### config.mk
export PLATFORM = asap7
export DESIGN_NAME = spi_fsm
export DESIGN_NICKNAME = d
export VERILOG_FILES = /design/src/rtl/spi_fsm_pkg.sv /design/src/rtl/spi_bit_counter.sv /design/src/rtl/spi_fsm.sv
export SDC_FILE = /design/constraint.sdc
export NUM_CORES = 1
export LEC_CHECK = 0
export BUFFER_PORTS_ARGS = -buffer_cell BUFx2_ASAP7_75t_R
export CAP_MARGIN = 25
export CORE_MARGIN = 2
export CORE_UTILIZATION = 45
export CORNER = BC
export DETAILED_ROUTE_END_ITERATION = 12
export GPL_TIMING_DRIVEN = 0
export HOLD_SLACK_MARGIN = 6.0
export PLACE_DENSITY = 0.68
export SYNTH_ARGS = -nofsm -noshare
export SYNTH_HDL_FRONTEND = slang
export SYNTH_SLANG_ARGS = --single-unit
### constraint.sdc
# times in ps, capacitances in fF
create_clock -name Clk -period 400 [get_ports Clk]
set_input_delay 60 -clock Clk [delete_from_list [all_inputs] [get_ports Clk]]
set_output_delay 60 -clock Clk [all_outputs]
set_load 1 [all_outputs]
### src/rtl/spi_fsm_pkg.sv
// ----------------------------------------------------------------------------
// spi_fsm_pkg
// Shared definitions for the SPI memory transaction controller:
//   - state encodings (also exported on the debug 'state' port)
//   - default field width in bits
//   - output bundle type and the Moore output decoder
// ----------------------------------------------------------------------------
package spi_fsm_pkg;

    localparam int WORD_BITS_DEFAULT = 8;

    typedef enum logic [2:0] {
        IDLE        = 3'd0,
        GET_ADDR    = 3'd1,
        GOT_ADDR    = 3'd2,
        READ_LOAD   = 3'd3,
        READ_SEND   = 3'd4,
        WRITE_GET   = 3'd5,
        WRITE_STORE = 3'd6,
        DONE        = 3'd7
    } state_e;

    typedef struct packed {
        logic addr_we;
        logic sr_we;
        logic dm_we;
        logic miso_buf_en;
    } outs_t;

    // Output bundle belonging to a given state; every output depends on state only.
    function automatic outs_t decode_outputs(input state_e s);
        outs_t o;
        o = '0;
        case (s)
            GOT_ADDR:    o.addr_we     = 1'b1;
            READ_LOAD:   o.sr_we       = 1'b1;
            READ_SEND:   o.miso_buf_en = 1'b1;
            WRITE_STORE: o.dm_we       = 1'b1;
            default:     o             = '0;
        endcase
        return o;
    endfunction

    // States in which SCLK rising edges advance the bit counter.
    function automatic logic is_counting(input state_e s);
        return (s == GET_ADDR) || (s == READ_SEND) || (s == WRITE_GET);
    endfunction

endpackage

### src/rtl/spi_bit_counter.sv
// ----------------------------------------------------------------------------
// spi_bit_counter
// Counts SCLK edge pulses within one SPI field. Saturates at WORD_BITS.
// Ports:
//   clk, rst_n : clock, asynchronous active-low reset
//   clear      : synchronous clear (wins over enable)
//   enable     : count one pulse this cycle
//   count      : current count, width clog2(WORD_BITS)+1
//   done       : count has reached WORD_BITS
// ----------------------------------------------------------------------------
module spi_bit_counter
    import spi_fsm_pkg::*;
#(
    parameter int WORD_BITS = WORD_BITS_DEFAULT,
    localparam int CNT_W    = $clog2(WORD_BITS) + 1
) (
    input  logic             clk,
    input  logic             rst_n,
    input  logic             clear,
    input  logic             enable,
    output logic [CNT_W-1:0] count,
    output logic             done
);

    logic [CNT_W-1:0] count_r;

    // Pulse counter: clear has priority, saturate instead of wrapping.
    always_ff @(posedge clk or negedge rst_n) begin
        if (!rst_n) begin
            count_r <= '0;
        end else if (clear) begin
            count_r <= '0;
        end else if (enable && (count_r != CNT_W'(WORD_BITS))) begin
            count_r <= count_r + CNT_W'(1);
        end else begin
            count_r <= count_r;
        end
    end

    assign count = count_r;
    assign done  = (count_r == CNT_W'(WORD_BITS));

endmodule

### src/rtl/spi_fsm.sv
// ----------------------------------------------------------------------------
// spi_fsm
// Transaction controller for the SPI memory datapath. Sequences the address
// byte (7-bit address + R/W bit) and the following data byte, and generates
// the one-cycle strobes for the address latch, shift register load and data
// memory write, plus the MISO buffer enable.
// Ports:
//   Clk           : system clock
//   nReset        : asynchronous active-low reset
//   csConditioned : conditioned chip select, 0 = transaction in progress
//   sclkPosEdge   : one-Clk pulse per SCLK rising edge
//   rwBit         : shift register bit 0 (1 = read), valid in GOT_ADDR
//   addrWE        : latch address strobe
//   srWE          : shift register parallel-load strobe
//   dmWE          : data memory write strobe
//   misoBufEn     : MISO tri-state enable
//   state         : current state encoding (debug)
// ----------------------------------------------------------------------------
module spi_fsm
    import spi_fsm_pkg::*;
#(
    parameter int WORD_BITS = WORD_BITS_DEFAULT
) (
    input  logic       Clk,
    input  logic       nReset,
    input  logic       csConditioned,
    input  logic       sclkPosEdge,
    input  logic       rwBit,
    output logic       addrWE,
    output logic       srWE,
    output logic       dmWE,
    output logic       misoBufEn,
    output logic [2:0] state
);

    localparam int CNT_W = $clog2(WORD_BITS) + 1;

    state_e           state_r;
    state_e           next_state_s;
    outs_t            outs_r;
    logic [CNT_W-1:0] bit_count_s;
    logic             cnt_done_s;
    logic             cnt_clear_s;
    logic             cnt_enable_s;
    logic             field_end_s;

    // A field ends on the pulse that brings the count to WORD_BITS. A count
    // already sitting at WORD_BITS is treated as field end too, so a corrupted
    // counter can never park the FSM in a counting state.
    assign field_end_s = (sclkPosEdge && (bit_count_s == CNT_W'(WORD_BITS - 1)))
                       || cnt_done_s;

    // Count only in counting states; any state change restarts the count at 0.
    assign cnt_enable_s = is_counting(state_r) && sclkPosEdge;
    assign cnt_clear_s  = !is_counting(state_r) || (next_state_s != state_r);

    spi_bit_counter #(
        .WORD_BITS (WORD_BITS)
    ) u_bit_counter (
        .clk    (Clk),
        .rst_n  (nReset),
        .clear  (cnt_clear_s),
        .enable (cnt_enable_s),
        .count  (bit_count_s),
        .done   (cnt_done_s)
    );

    // Next-state selection; chip-select release overrides every other transition.
    always_comb begin
        next_state_s = state_r;
        if (csConditioned) begin
            next_state_s = IDLE;
        end else begin
            case (state_r)
                IDLE:        next_state_s = GET_ADDR;
                GET_ADDR:    next_state_s = field_end_s ? GOT_ADDR : GET_ADDR;
                GOT_ADDR:    next_state_s = rwBit ? READ_LOAD : WRITE_GET;
                READ_LOAD:   next_state_s = READ_SEND;
                READ_SEND:   next_state_s = field_end_s ? DONE : READ_SEND;
                WRITE_GET:   next_state_s = field_end_s ? WRITE_STORE : WRITE_GET;
                WRITE_STORE: next_state_s = DONE;
                DONE:        next_state_s = DONE;
                default:     next_state_s = IDLE;
            endcase
        end
    end

    // State register with outputs registered alongside it, so each output is
    // a pure function of the state held in the flops and reset clears both.
    always_ff @(posedge Clk or negedge nReset) begin
        if (!nReset) begin
            state_r <= IDLE;
            outs_r  <= '0;
        end else begin
            state_r <= next_state_s;
            outs_r  <= decode_outputs(next_state_s);
        end
    end

    assign addrWE    = outs_r.addr_we;
    assign srWE      = outs_r.sr_we;
    assign dmWE      = outs_r.dm_we;
    assign misoBufEn = outs_r.miso_buf_en;
    assign state     = state_r;

endmodule
After elaboration in Yosys (flattened, before gate mapping)

Cells that the tools add are included.

Bitwise operators: 0
Equality and inequality tests: 15
Multiplexer cells: 12
Multiply operators: 0
Shift-type cells: 0
Reductions and logical operators: 11
Magnitude comparators: 0
$add $sub $neg: 1
Divide/modulo/power cells: 0

Operator list:

| operator              | count |
|---|---|
| $pmux W3 S7           | 1 |
| $eq A3 B3 Y1 const B  | 6 |
| $eq A3 B2 Y1 const B  | 4 |
| $mux W4               | 2 |
| $mux W2               | 3 |
| $mux W3               | 2 |
| $add A4 B1 Y4 const B | 1 |
| $eq A4 B3 Y1 const B  | 1 |
| $eq A4 B4 Y1 const B  | 1 |
| $logic_or A1 B1 Y1    | 4 |
| $mux W1               | 4 |
| $ne A4 B4 Y1 const B  | 1 |
| $eq A3 B1 Y1 const B  | 1 |
| $logic_and A1 B1 Y1   | 3 |
| $logic_not A3 Y1      | 1 |
| $ne A3 B3 Y1          | 1 |
| $reduce_bool A2 Y1    | 1 |
| $reduce_or A2 Y1      | 1 |
| $logic_not A1 Y1      | 1 |

Memories: 0
Output and inout bits: 7
Bits in read-only memories: 0
Register bits: 11
Latch bits: 0
Input bits: 5
Memory bits (writable): 0
Logic and storage cells: 45

Depth between registers and ports, before layout

Gate-level depths: netlist (run 1).

Depth in word-level cells: 9
Mapped depth: 5
Gate-level depth less buffers: 4

Modules after synthesis

From an unflattened synthesis (run 1), not the netlist that was laid out.

Cell total of the unflattened synthesis: 63
Area, all modules: 8.938 µm²

Modules (own cells, without submodules):

| module          | instances | sequential area each (µm²) | cells an instance | area an instance (µm²) |
|---|---|---|---|---|
| spi_fsm         | 1         | 2.654                      | 37                | 5.438 |
| spi_bit_counter | 1         | 1.516                      | 26                | 3.499 |

Worst setup path before layout (run 1)

No wires, ideal clock.

Path kind: input -> register
Start: in sclkPosEdge
End: reg outs_r, in the netlist addrWE
Required time: 385.1 ps
Arrival time: 148.7 ps
Setup slack: 236.4 ps
Stages on the path: 4
Path buffers: 1
Cell sequence: BUFx3 -> AND4x2 -> OR2x2 -> AND4x2

Longest elaborated chain between the ends: 7
Elaborated cells on any way between the ends: 9
Classes of those cells: eq/ne (1); mux (6); reduce/logical (2)

Ends and longest elaborated chain:

| what                              | RTL line                                    | RTL |
|---|---|---|
| start, declared                   | spi_fsm.sv:27                               | `input logic sclkPosEdge,` |
| $logic_and A1 B1 Y1 *             | spi_fsm.sv:50                               | `assign field_end_s = (sclkPosEdge && (bit_count_s == CNT_W'(WORD_BITS - 1)))` |
| $logic_or A1 B1 Y1 *              | spi_fsm.sv:51                               | `\|\| cnt_done_s;` |
| $mux W2, on equally long branches | spi_fsm.sv:76, spi_fsm.sv:80, spi_fsm.sv:79 |  |
| $pmux W3 S7 *                     | spi_fsm.sv:74                               | `case (state_r)` |
| $mux W3 *                         | spi_fsm.sv:71                               | `if (csConditioned) begin` |
| $eq A3 B2 Y1 *                    | spi_fsm_pkg.sv:34                           | `case (s)` |
| $mux W1 *                         | spi_fsm_pkg.sv:34                           |  |
| end signal, assigned              | spi_fsm.sv:96                               | `outs_r <= decode_outputs(next_state_s);` |
| end, declared                     | spi_fsm.sv:40                               | `outs_t outs_r;` |

Every way passes the cells marked *; elsewhere a longest branch is shown, timed or not.
A chain may end at the register's enable or synchronous reset.

Worst setup path after layout (run 1)

Start: reg state_r[0], in the netlist state[0]
End: out state[0]

RTL lines:

| what                   | RTL line      | RTL |
|---|---|---|
| start, declared        | spi_fsm.sv:38 | `state_e state_r;` |
| start signal, assigned | spi_fsm.sv:95 | `state_r <= next_state_s;` |
| end, declared          | spi_fsm.sv:33 | `output logic [2:0] state` |

No word-level cell between the ends.

==> impl_metrics.yaml, run 1 <==
setup_path:
  crit_fanout: 7
  required_ps: 340
  cp-start-kind: "flop"
  worstSetupPathType: "reg -> out"
  critPathMaxStageDelay_ps: 61
  critPathArrivalTime_ps: 130
  cpMaxStageDelayCell: "DFFASRHQNx1"
  end_kind: "primary output"
  cp_cell_sequence: "INVx1, BUFx2"
placement:
  hpwl_um: 124
  routabilityCongestion: 0.506
  io_buffers: 10
  place_ws_ps: 233
clock_tree:
  clk_latency_ps: 29
  clock_path_buffers: 2
  cts_buffers: 3
  post_cts_resized: 0
  cts_root_buf: "BUFx2"
  clkSlewWorstSetupHoldPaths_ps: 15
  ctsHoldBuffers: 0
  htreeDepth: 1
  tritoncts: "built"
  clock-sinks: 11
  cts_setup_buffers: 0
timing:
  fin_setup_tns_ps: 0
  rsz0062_at_grt: "no"
  timing.fmax_mhz: 5260
  slew_headroom_pct: 84.8
  fin_crit_ps: 190
  setup_viol: 0
  tightest_slew_ps: 48.6
  hold_violations: 0
  layout_setup_ws_ps: 210
  final_max_slew_viol_count: 0
  fin_skew_ps: 1.86
  finalCritPeriodShare_pct: 47.5
  fin_hold_ws_ps: 30.3
synthesis:
  yosys_warnings: 1
  synthXorXnorAreaFrac_pct: 0
  synth_compound_area_share_pct: 11.0
  synth_cell_type_count: 24
  syn_avg_cell_area_um2: 0.137
  yosysSeqAreaShare_pct: 46.9
  synth_seq_cells: 11
  synth_comb_area_leader: "simple AND/OR/NAND/NOR gates"
  synthesis.area_um2: 8.89
  syn_inst: 65
  synth-simple-area-share_pct: 31.8
  synthAdderAreaFrac_pct: 0
cells_and_area:
  drive_gt1_share_pct: 36.0
  antenna_cells: 0
  final_common_cell: "BUFx2"
  area_growth_pct: 26.2
  final_cell_mix: "BUFx2 (16), INVx1 (12), DFFASRHQNx1 (11), TIEHIx1 (11), AND3x1 (6)"
  utilization_pct: 63.4
  finalNetCount: 95
detailed_routing:
  firstDrtPassIters: 2
  wl_um: 150
  post-route-drc-count: 0
  avgRoutedWirePerCell_um: 1.26
  drtAntennaViolNets: 0
  dr_total_vias: 605
  drt_iter0_drc: 37
  via_per_inst: 5.08
floorplan:
  dieHeight_um: 8.45
  dieArea_um2: 71.3
  coreArea_um2: 17.7
  initial_utilization_pct: 50.2
  rows: 15
  chipWidth_um: 8.45
  io_pins: 12
power:
  p_int_uw: 39.9
  netSwitchingPower_uw: 18.6
  power.density_nw_per_um2: 5220
  seqPwrFrac_pct: 42.7
  swShare_pct: 31.8
  leakagePower_uw: 0.00507
  combPwrFrac_pct: 12.1
  p_clk_share_pct: 45.2
  max-vdd-ir-drop_mv: 1.94
min_path:
  worstHoldPathType: "in -> async"
job:
  maxCapViolations: 0
grt:
  grt_pass1_vias: 574
  grt_max_degree: 12
  grt_usage_pct: 2.91
  gr-total-overflow: 0
  grt_pass1_wl_um: 262
outcome:
  status: "complete, no violations"
[layout make-up]
type                            count  area [um^2]
Tap cell                           30        0.875
Tie cell                           11        0.481
Fill cell                         101         6.49
Buffer                              3        0.233
Timing Repair Buffer               10        0.729
Multi-Input combinational cell     36         3.81
Inverter                           14        0.642
Sequential cell                    11         4.17
Clock buffer                        4        0.292
[worst max-delay path: cells and delay by family, from the launching register on]
family	cells	cell delay [ps]
buf+inv	2	39
flops	1	61
[synth_stat cells]
library cell / number / area (um^2)
INVx1: 12 / 0.525
DFFASRHQNx1: 11 / 4.17
AND3x1: 6 / 0.525
OA21x2: 5 / 0.510
AND4x2: 4 / 0.467
OR3x1: 3 / 0.262
AO21x1: 2 / 0.175
BUFx2: 2 / 0.146
INVx2: 2 / 0.117
NAND2x1: 2 / 0.175
NOR2x1: 2 / 0.175
NOR3x1: 2 / 0.321
AND2x2: 1 / 0.0875
AND4x1: 1 / 0.102
AND5x1: 1 / 0.117
AOI211x1: 1 / 0.175
AOI21x1: 1 / 0.117
BUFx3: 1 / 0.0875
NAND3x1: 1 / 0.160
NOR2x2: 1 / 0.146
OR2x2: 1 / 0.0875
OR3x2: 1 / 0.102
OR4x1: 1 / 0.102
TIEHIx1: 1 / 0.0437
[layer usage]
| layer | GRT usage, % | up-vias | routed length [um] |
|---|---|---|---|
| M7 | 0 | - | 0 |
| M1 | - | 251 | - |
| M6 | 0 | 0 | 0 |
| M3 | 4.90 | 32 | 65 |
| M4 | 2.19 | 6 | 19 |
| M5 | 0.957 | 0 | 6 |
| M2 | 6.35 | 316 | 59 |
[metrics by stage]
| step | std cells | total power, uW | instance area [um^2] |
|---|---|---|---|
| 3_5_place_dp | 115 | 32.7 | 10.9 |
| 4_1_cts | 119 | 59.2 | 11.2 |
| 2_1_floorplan | 75 | 30.3 | 9.33 |
| 6_report | 119 | 58.6 | 11.2 |
| 5_1_grt | 119 | 61.0 | 11.2 |
| 3_3_place_gp | 115 | 32.7 | 10.9 |
[power by group through the flow]
stage | sequential [uW] | combinational, uW | clock [uW]
2_1_floorplan | 25.5 | 4.82 | 0
3_3_place_gp | 25.6 | 7.06 | 0
3_5_place_dp | 25.6 | 7.08 | 0
4_1_cts | 25.0 | 7.09 | 27.1
5_1_grt | 25.0 | 7.59 | 28.4
6_report | 25.0 | 7.11 | 26.5
[logic make-up (layout without fill, tap and decap cells)]
family | count (synthesis) | count (layout)
AOI/OAI and AO/OA | 9 | 9
buffers and inverters | 17 | 31
DFF | 11 | 11
other | 1 | 11
and+or+nand+nor | 27 | 27
[state kept, by name, indices dropped and copies added (netlist names)]
name / flops
u_bit_counter.count: 4
state: 3
addrWE: 1
dmWE: 1
misoBufEn: 1
srWE: 1
[final timing paths]
check / startpoint / to / slack, ps / depth (start not counted)
min reg2reg: u_bit_counter.count[3] / u_bit_counter.count[3] / 51 / 2
max in group asynchronous: nReset / u_bit_counter.count[2] / 359 / 1
min in group Clk: csConditioned / state[2] / 39 / 2
max: state[0] / state[0] / 210 / 2
min: nReset / dmWE / 30 / 1
max reg2reg: u_bit_counter.count[0] / addrWE / 229 / 4
No activity file was read; power rests on OpenSTA's default activity.
==> run 2: changes to the inputs <==
- PLACE_DENSITY: 0.68 -> 0.7
- clock period: 400 -> 160 ps (I/O delays scaled with it)
==> run 2 against run 1 <==
Via count rose by 9.3%. Clock skew shrank 0.20 ps. Wire length rose by 15%. Global-route usage rose by 0.39 points. Cell count rose by 6.7%. Setup slack worse by 210 ps. Sequential power rose by 150%. Critical path depth rose by 2. Die area is the same. Utilization rose by 3.6 points. Clock power rose to 2.5 times the previous value. Design area is 5.7% higher. Largest power group unchanged.
==> impl_metrics.yaml, run 2 (synthesis results as in run 1) <==
grt:
  gr-total-overflow: 0
  use_m4_pct: 1.89
  grt_usage_pct: 3.29
  globalRoute.busiestLayer: "M3"
  grt_pass1_wl_um: 292
  m3_usage_pct: 6.41
  grt_pass1_vias: 665
  grt_use_m2_pct: 6.26
  grt_max_degree: 10
cells_and_area:
  drive_gt1_share_pct: 41.2
  nFillCells: 95
  fin_cells: 127
  final_cell_mix: "BUFx2 (20), INVx1 (12), DFFASRHQNx1 (11), TIEHIx1 (11), AND3x1 (6)"
  finalNetCount: 103
  final-seq-area_um2: 4.17
  antenna_cells: 0
  area_growth_pct: 33.4
  fin_area_um2: 11.9
  final_common_cell: "BUFx2"
  largest_register_ffs: 4
  multiInputGateArea_um2: 3.81
power:
  netSwitchingPower_uw: 49.1
  p_int_uw: 103
  seqPwrFrac_pct: 40.9
  swShare_pct: 32.4
  power.density_nw_per_um2: 12800
  leakagePower_uw: 0.00570
  combPwrFrac_pct: 14.6
  totalPowerFinal_uw: 152
  p_clk_share_pct: 44.5
  max-vdd-ir-drop_mv: 4.25
clock_tree:
  clock_path_buffers: 2
  tritoncts: "built"
  cts_buffers: 3
  clkSlewWorstSetupHoldPaths_ps: 15
  htreeDepth: 1
  post_cts_resized: 0
  cts_root_buf: "BUFx2"
  clk_latency_ps: 29
  clock-sinks: 11
setup_path:
  worst-path-buf-inv: 1
  critPathArrivalTime_ps: 174
  critPathTopFamily: "simple AND/OR/NAND/NOR gates"
  cp_cell_sequence: "BUFx3, AND4x2, OR2x2, AND4x2"
  cp-start-kind: "flop"
  crit_fanout: 5
  cpMaxStageDelayCell: "DFFASRHQNx1"
  cpMostUsedCell: "AND4x2"
  required_ps: 176
  critPathMaxStageDelay_ps: 50
  end_kind: "flop"
  worstSetupPathType: "reg -> reg"
placement:
  routabilityCongestion: 0.504
  place_inst: 115
  hpwl_um: 119
  io_buffers: 10
  place_area_um2: 10.9
detailed_routing:
  avgRoutedWirePerCell_um: 1.35
  drt-m2-wl_um: 63
  route.m3.wl_um: 83
  drtAntennaViolNets: 0
  firstDrtPassIters: 2
  dr_total_vias: 661
  post-route-drc-count: 0
  drt_iter0_drc: 43
  wl_um: 172
  via_per_inst: 5.20
  wl_m4_um: 16
timing:
  rsz0062_at_grt: "yes"
  fin_crit_ps: 158
  timing.fmax_mhz: 6340
  slew_headroom_pct: 85.5
  finalCritPeriodShare_pct: 98.5
  setup_viol: 0
  fin_setup_tns_ps: 0
  hold_violations: 0
  fin_skew_ps: 1.66
  tightest_slew_ps: 46.5
  final_max_slew_viol_count: 0
floorplan:
  dieHeight_um: 8.45
  rows: 15
  dieArea_um2: 71.3
  chipWidth_um: 8.45
  io_pins: 12
  coreArea_um2: 17.7
  initial_utilization_pct: 50.2
job:
  maxCapViolations: 0
outcome:
  status: "complete, no violations"
min_path:
  worstHoldPathType: "in -> async"
-- run 2: cell types whose count changed in the layout (fill, tap and decap cells not counted) --
cell,before,now
BUFx2,16,20
BUFx3,1,5
-- run 2: area by class of cell --
cell class	instances	area share [%]
inverter	14	5.41
tap	30	7.37
timing repair buffer	18	11.5
multi-input combinational	36	32.1
tie	11	4.05
clock buffer	4	2.46
sequential	11	35.1
buffer	3	1.97
-- run 2: worst paths after layout --
path	cells after the start	slack, ps	from	to
min in group Clk	2	12	rwBit	srWE
setup reg to reg	4	2	u_bit_counter.count[0]	addrWE
hold reg to reg	2	51	u_bit_counter.count[3]	u_bit_counter.count[3]
max in group asynchronous	4	114	nReset	srWE
hold / removal	3	11	nReset	state[0]
setup / recovery	4	2	u_bit_counter.count[0]	addrWE
-- run 2: timing repair --
action,in CTS,in global routing
pin swaps,1,0
setup endpoints to repair,3,2
setup buffers,3,1
hold endpoints to repair,13,0
hold buffers,4,0
-- run 2: through the flow --
| stage | setup slack, ps | util (%) | hold slack (ps) |
|---|---|---|---|
| after global placement | -5.54 | 61.7 | 28.8 |
| after detailed placement | -5.75 | 61.7 | 28.8 |
| final | 2.37 | 67.0 | 10.5 |
| after floorplan | 0.451 | - | 7.10 |
| after global routing | -0.122 | 67.0 | 9.80 |
| after CTS | 1.53 | 66.5 | 9.87 |
-- run 2: per-layer routing --
layer  share of wire [%]  up-vias
M6                     0        0
M2                    37      346
M3                    48       39
M4                   9.3        9
M7                     0        -
M5                   5.2        0
M1                     -      267
-- run 2: worst reg2reg max path: stages (launching register included) --
cell	delay (ps)
DFFASRHQNx1	50
BUFx3	18
AND4x2	32
OR2x2	19
AND4x2	25
-- run 2: power by group through the flow --
stage / Sequential (uW) / Clock, uW / Combinational [uW]
final: 62.0 / 67.5 / 22.1
after global routing: 62.1 / 72.3 / 23.4
after CTS: 62.0 / 68.5 / 21.7
after detailed placement: 64.0 / 0 / 17.8
after global placement: 64.0 / 0 / 17.6
after floorplan: 63.7 / 0 / 12.1
==> run 3: changes to the inputs <==
- CELL_PAD_IN_SITES_DETAIL_PLACEMENT: not set -> 1
- CELL_PAD_IN_SITES_GLOBAL_PLACEMENT: not set -> 1
- CORE_UTILIZATION: 45 -> 42
- PLACE_DENSITY: 0.7 -> not set
- PLACE_DENSITY_LB_ADDON: not set -> 0.1
- clock period: 160 -> 170 ps (I/O delays scaled with it)
==> run 3 against run 2 <==
First-iteration DRC count is 74% lower. Clock power decreased by 5.5%. Non-clock buffer count down 2. Design area decreased by 0.74%. Sequential power fell by 5.2%. Register-to-register slack improved by 3 ps. Critical path depth is the same. Global-route usage down 0.090 points. Via count is 0.30% lower. Total power decreased by 7.1%. Setup slack better by 3.3 ps. Critical path type unchanged. Critical endpoint is now dmWE.
==> impl_metrics.yaml, run 3 (synthesis results as in run 1) <==
clock_tree:
  clock-sinks: 11
  clk_latency_ps: 29
  cts_root_buf: "BUFx2"
  htreeDepth: 1
  clock_path_buffers: 2
  clkSlewWorstSetupHoldPaths_ps: 15
  tritoncts: "built"
  cts_buffers: 3
floorplan:
  initial_utilization_pct: 45.4
  dieArea_um2: 74.0
  dieHeight_um: 8.60
  io_pins: 12
  coreArea_um2: 19.6
  chipWidth_um: 8.60
  rows: 16
placement:
  place_ws_ps: 3.78
  routabilityCongestion: 0.499
  io_buffers: 10
  hpwl_um: 143
grt:
  grt_max_degree: 12
  grt_pass1_vias: 659
  grt_pass1_wl_um: 304
  grt_usage_pct: 3.20
  gr-total-overflow: 0
timing:
  fin_setup_tns_ps: 0
  tightest_slew_ps: 47.0
  setup_viol: 0
  rsz0062_at_grt: "no"
  finalCritPeriodShare_pct: 96.6
  final_max_slew_viol_count: 0
  hold_violations: 0
  fin_skew_ps: 1.39
  fin_hold_ws_ps: 7.17
  slew_headroom_pct: 85.3
  fin_crit_ps: 164
  timing.fmax_mhz: 6090
  layout_setup_ws_ps: 5.70
cells_and_area:
  multiInputGateArea_um2: 3.81
  final_cell_mix: "BUFx2 (18), INVx1 (12), DFFASRHQNx1 (11), TIEHIx1 (11), AND3x1 (6)"
  largest_register_ffs: 4
  area_growth_pct: 32.5
  drive_gt1_share_pct: 40.0
  antenna_cells: 0
  nFillCells: 156
  final-seq-area_um2: 4.17
  final_common_cell: "BUFx2"
  finalNetCount: 101
detailed_routing:
  drtAntennaViolNets: 0
  via_per_inst: 5.19
  dr_total_vias: 659
  firstDrtPassIters: 4
  avgRoutedWirePerCell_um: 1.46
  drt_iter0_drc: 11
  wl_um: 186
  post-route-drc-count: 0
setup_path:
  cp-start-kind: "flop"
  crit_fanout: 5
  reg2reg_to: "dmWE"
  r2r_start: "u_bit_counter.count[0]"
  reg2reg_depth: 4
  required_ps: 186
  reg2reg_slack_ps: 6
  worstSetupPathType: "reg -> reg"
  critPathArrivalTime_ps: 181
  end_kind: "flop"
job:
  maxCapViolations: 0
power:
  max-vdd-ir-drop_mv: 3.96
  power.density_nw_per_um2: 12000
  leakagePower_uw: 0.00557
  totalPowerFinal_uw: 141
min_path:
  worstHoldPathType: "in -> async"
outcome:
  status: "complete, no violations"
[run 3: cell types whose count changed in the layout (fill, tap and decap cells not counted), sizes merged]
cell / change
BUF: -2
[run 3: layout make-up]
type,instances,share of cell area (%)
Sequential cell,11,35.4
Multi-Input combinational cell,36,32.3
Timing Repair Buffer,16,10.4
Tap cell,32,7.92
Inverter,14,5.45
Tie cell,11,4.08
Clock buffer,4,2.48
Buffer,3,1.98
[run 3: repair_timing]
action,in CTS,in global routing
hold buffers,2,0
resized for setup,0,0
setup buffers,0,4
endpoints found under the hold margin,12,0
setup endpoints to repair,0,2
[run 3: worst max-delay path, cell delays in order (launching register included)]
cell         delay (ps)
DFFASRHQNx1          60
NOR2x2               16
AND4x2               31
OR2x2                18
AND4x2               25
[run 3: per-stage QoR]
stage | std cells | cell area [um^2] | utilization (%)
after floorplan | 75 | 9.33 | -
after global placement | 117 | 11.0 | 56.1
after detailed placement | 117 | 11.0 | 56.1
after CTS | 123 | 11.4 | 58.3
after global routing | 127 | 11.8 | 60.1
final | 127 | 11.8 | 60.1
[run 3: layer usage]
metal  up-vias  wire, um  part of all wire, %  track usage, %
M7           -         0                    0               0
M6           0         0                    0               0
M5           2         5                  2.7            1.48
M4           7        16                  8.6            1.51
M3          39        88                   47            6.18
M2         348        75                   40            6.44
M1         263         -                    -               -
[run 3: report_power, final]
group,internal [uW],switching (uW)
registers,56.6,2.23
logic,7.00,11.1
clock network,31.2,32.6
total,94.8,46.0
[run 3: worst max path at each step]
stage / to / startpoint / depth (start not counted)
6_report: dmWE / u_bit_counter.count[0] / 4
2_1_floorplan: addrWE / u_bit_counter.count[0] / 4
3_5_place_dp: dmWE / u_bit_counter.count[0] / 4
4_1_cts: dmWE / u_bit_counter.count[0] / 4
3_3_place_gp: dmWE / u_bit_counter.count[0] / 4
5_1_grt: dmWE / u_bit_counter.count[0] / 4
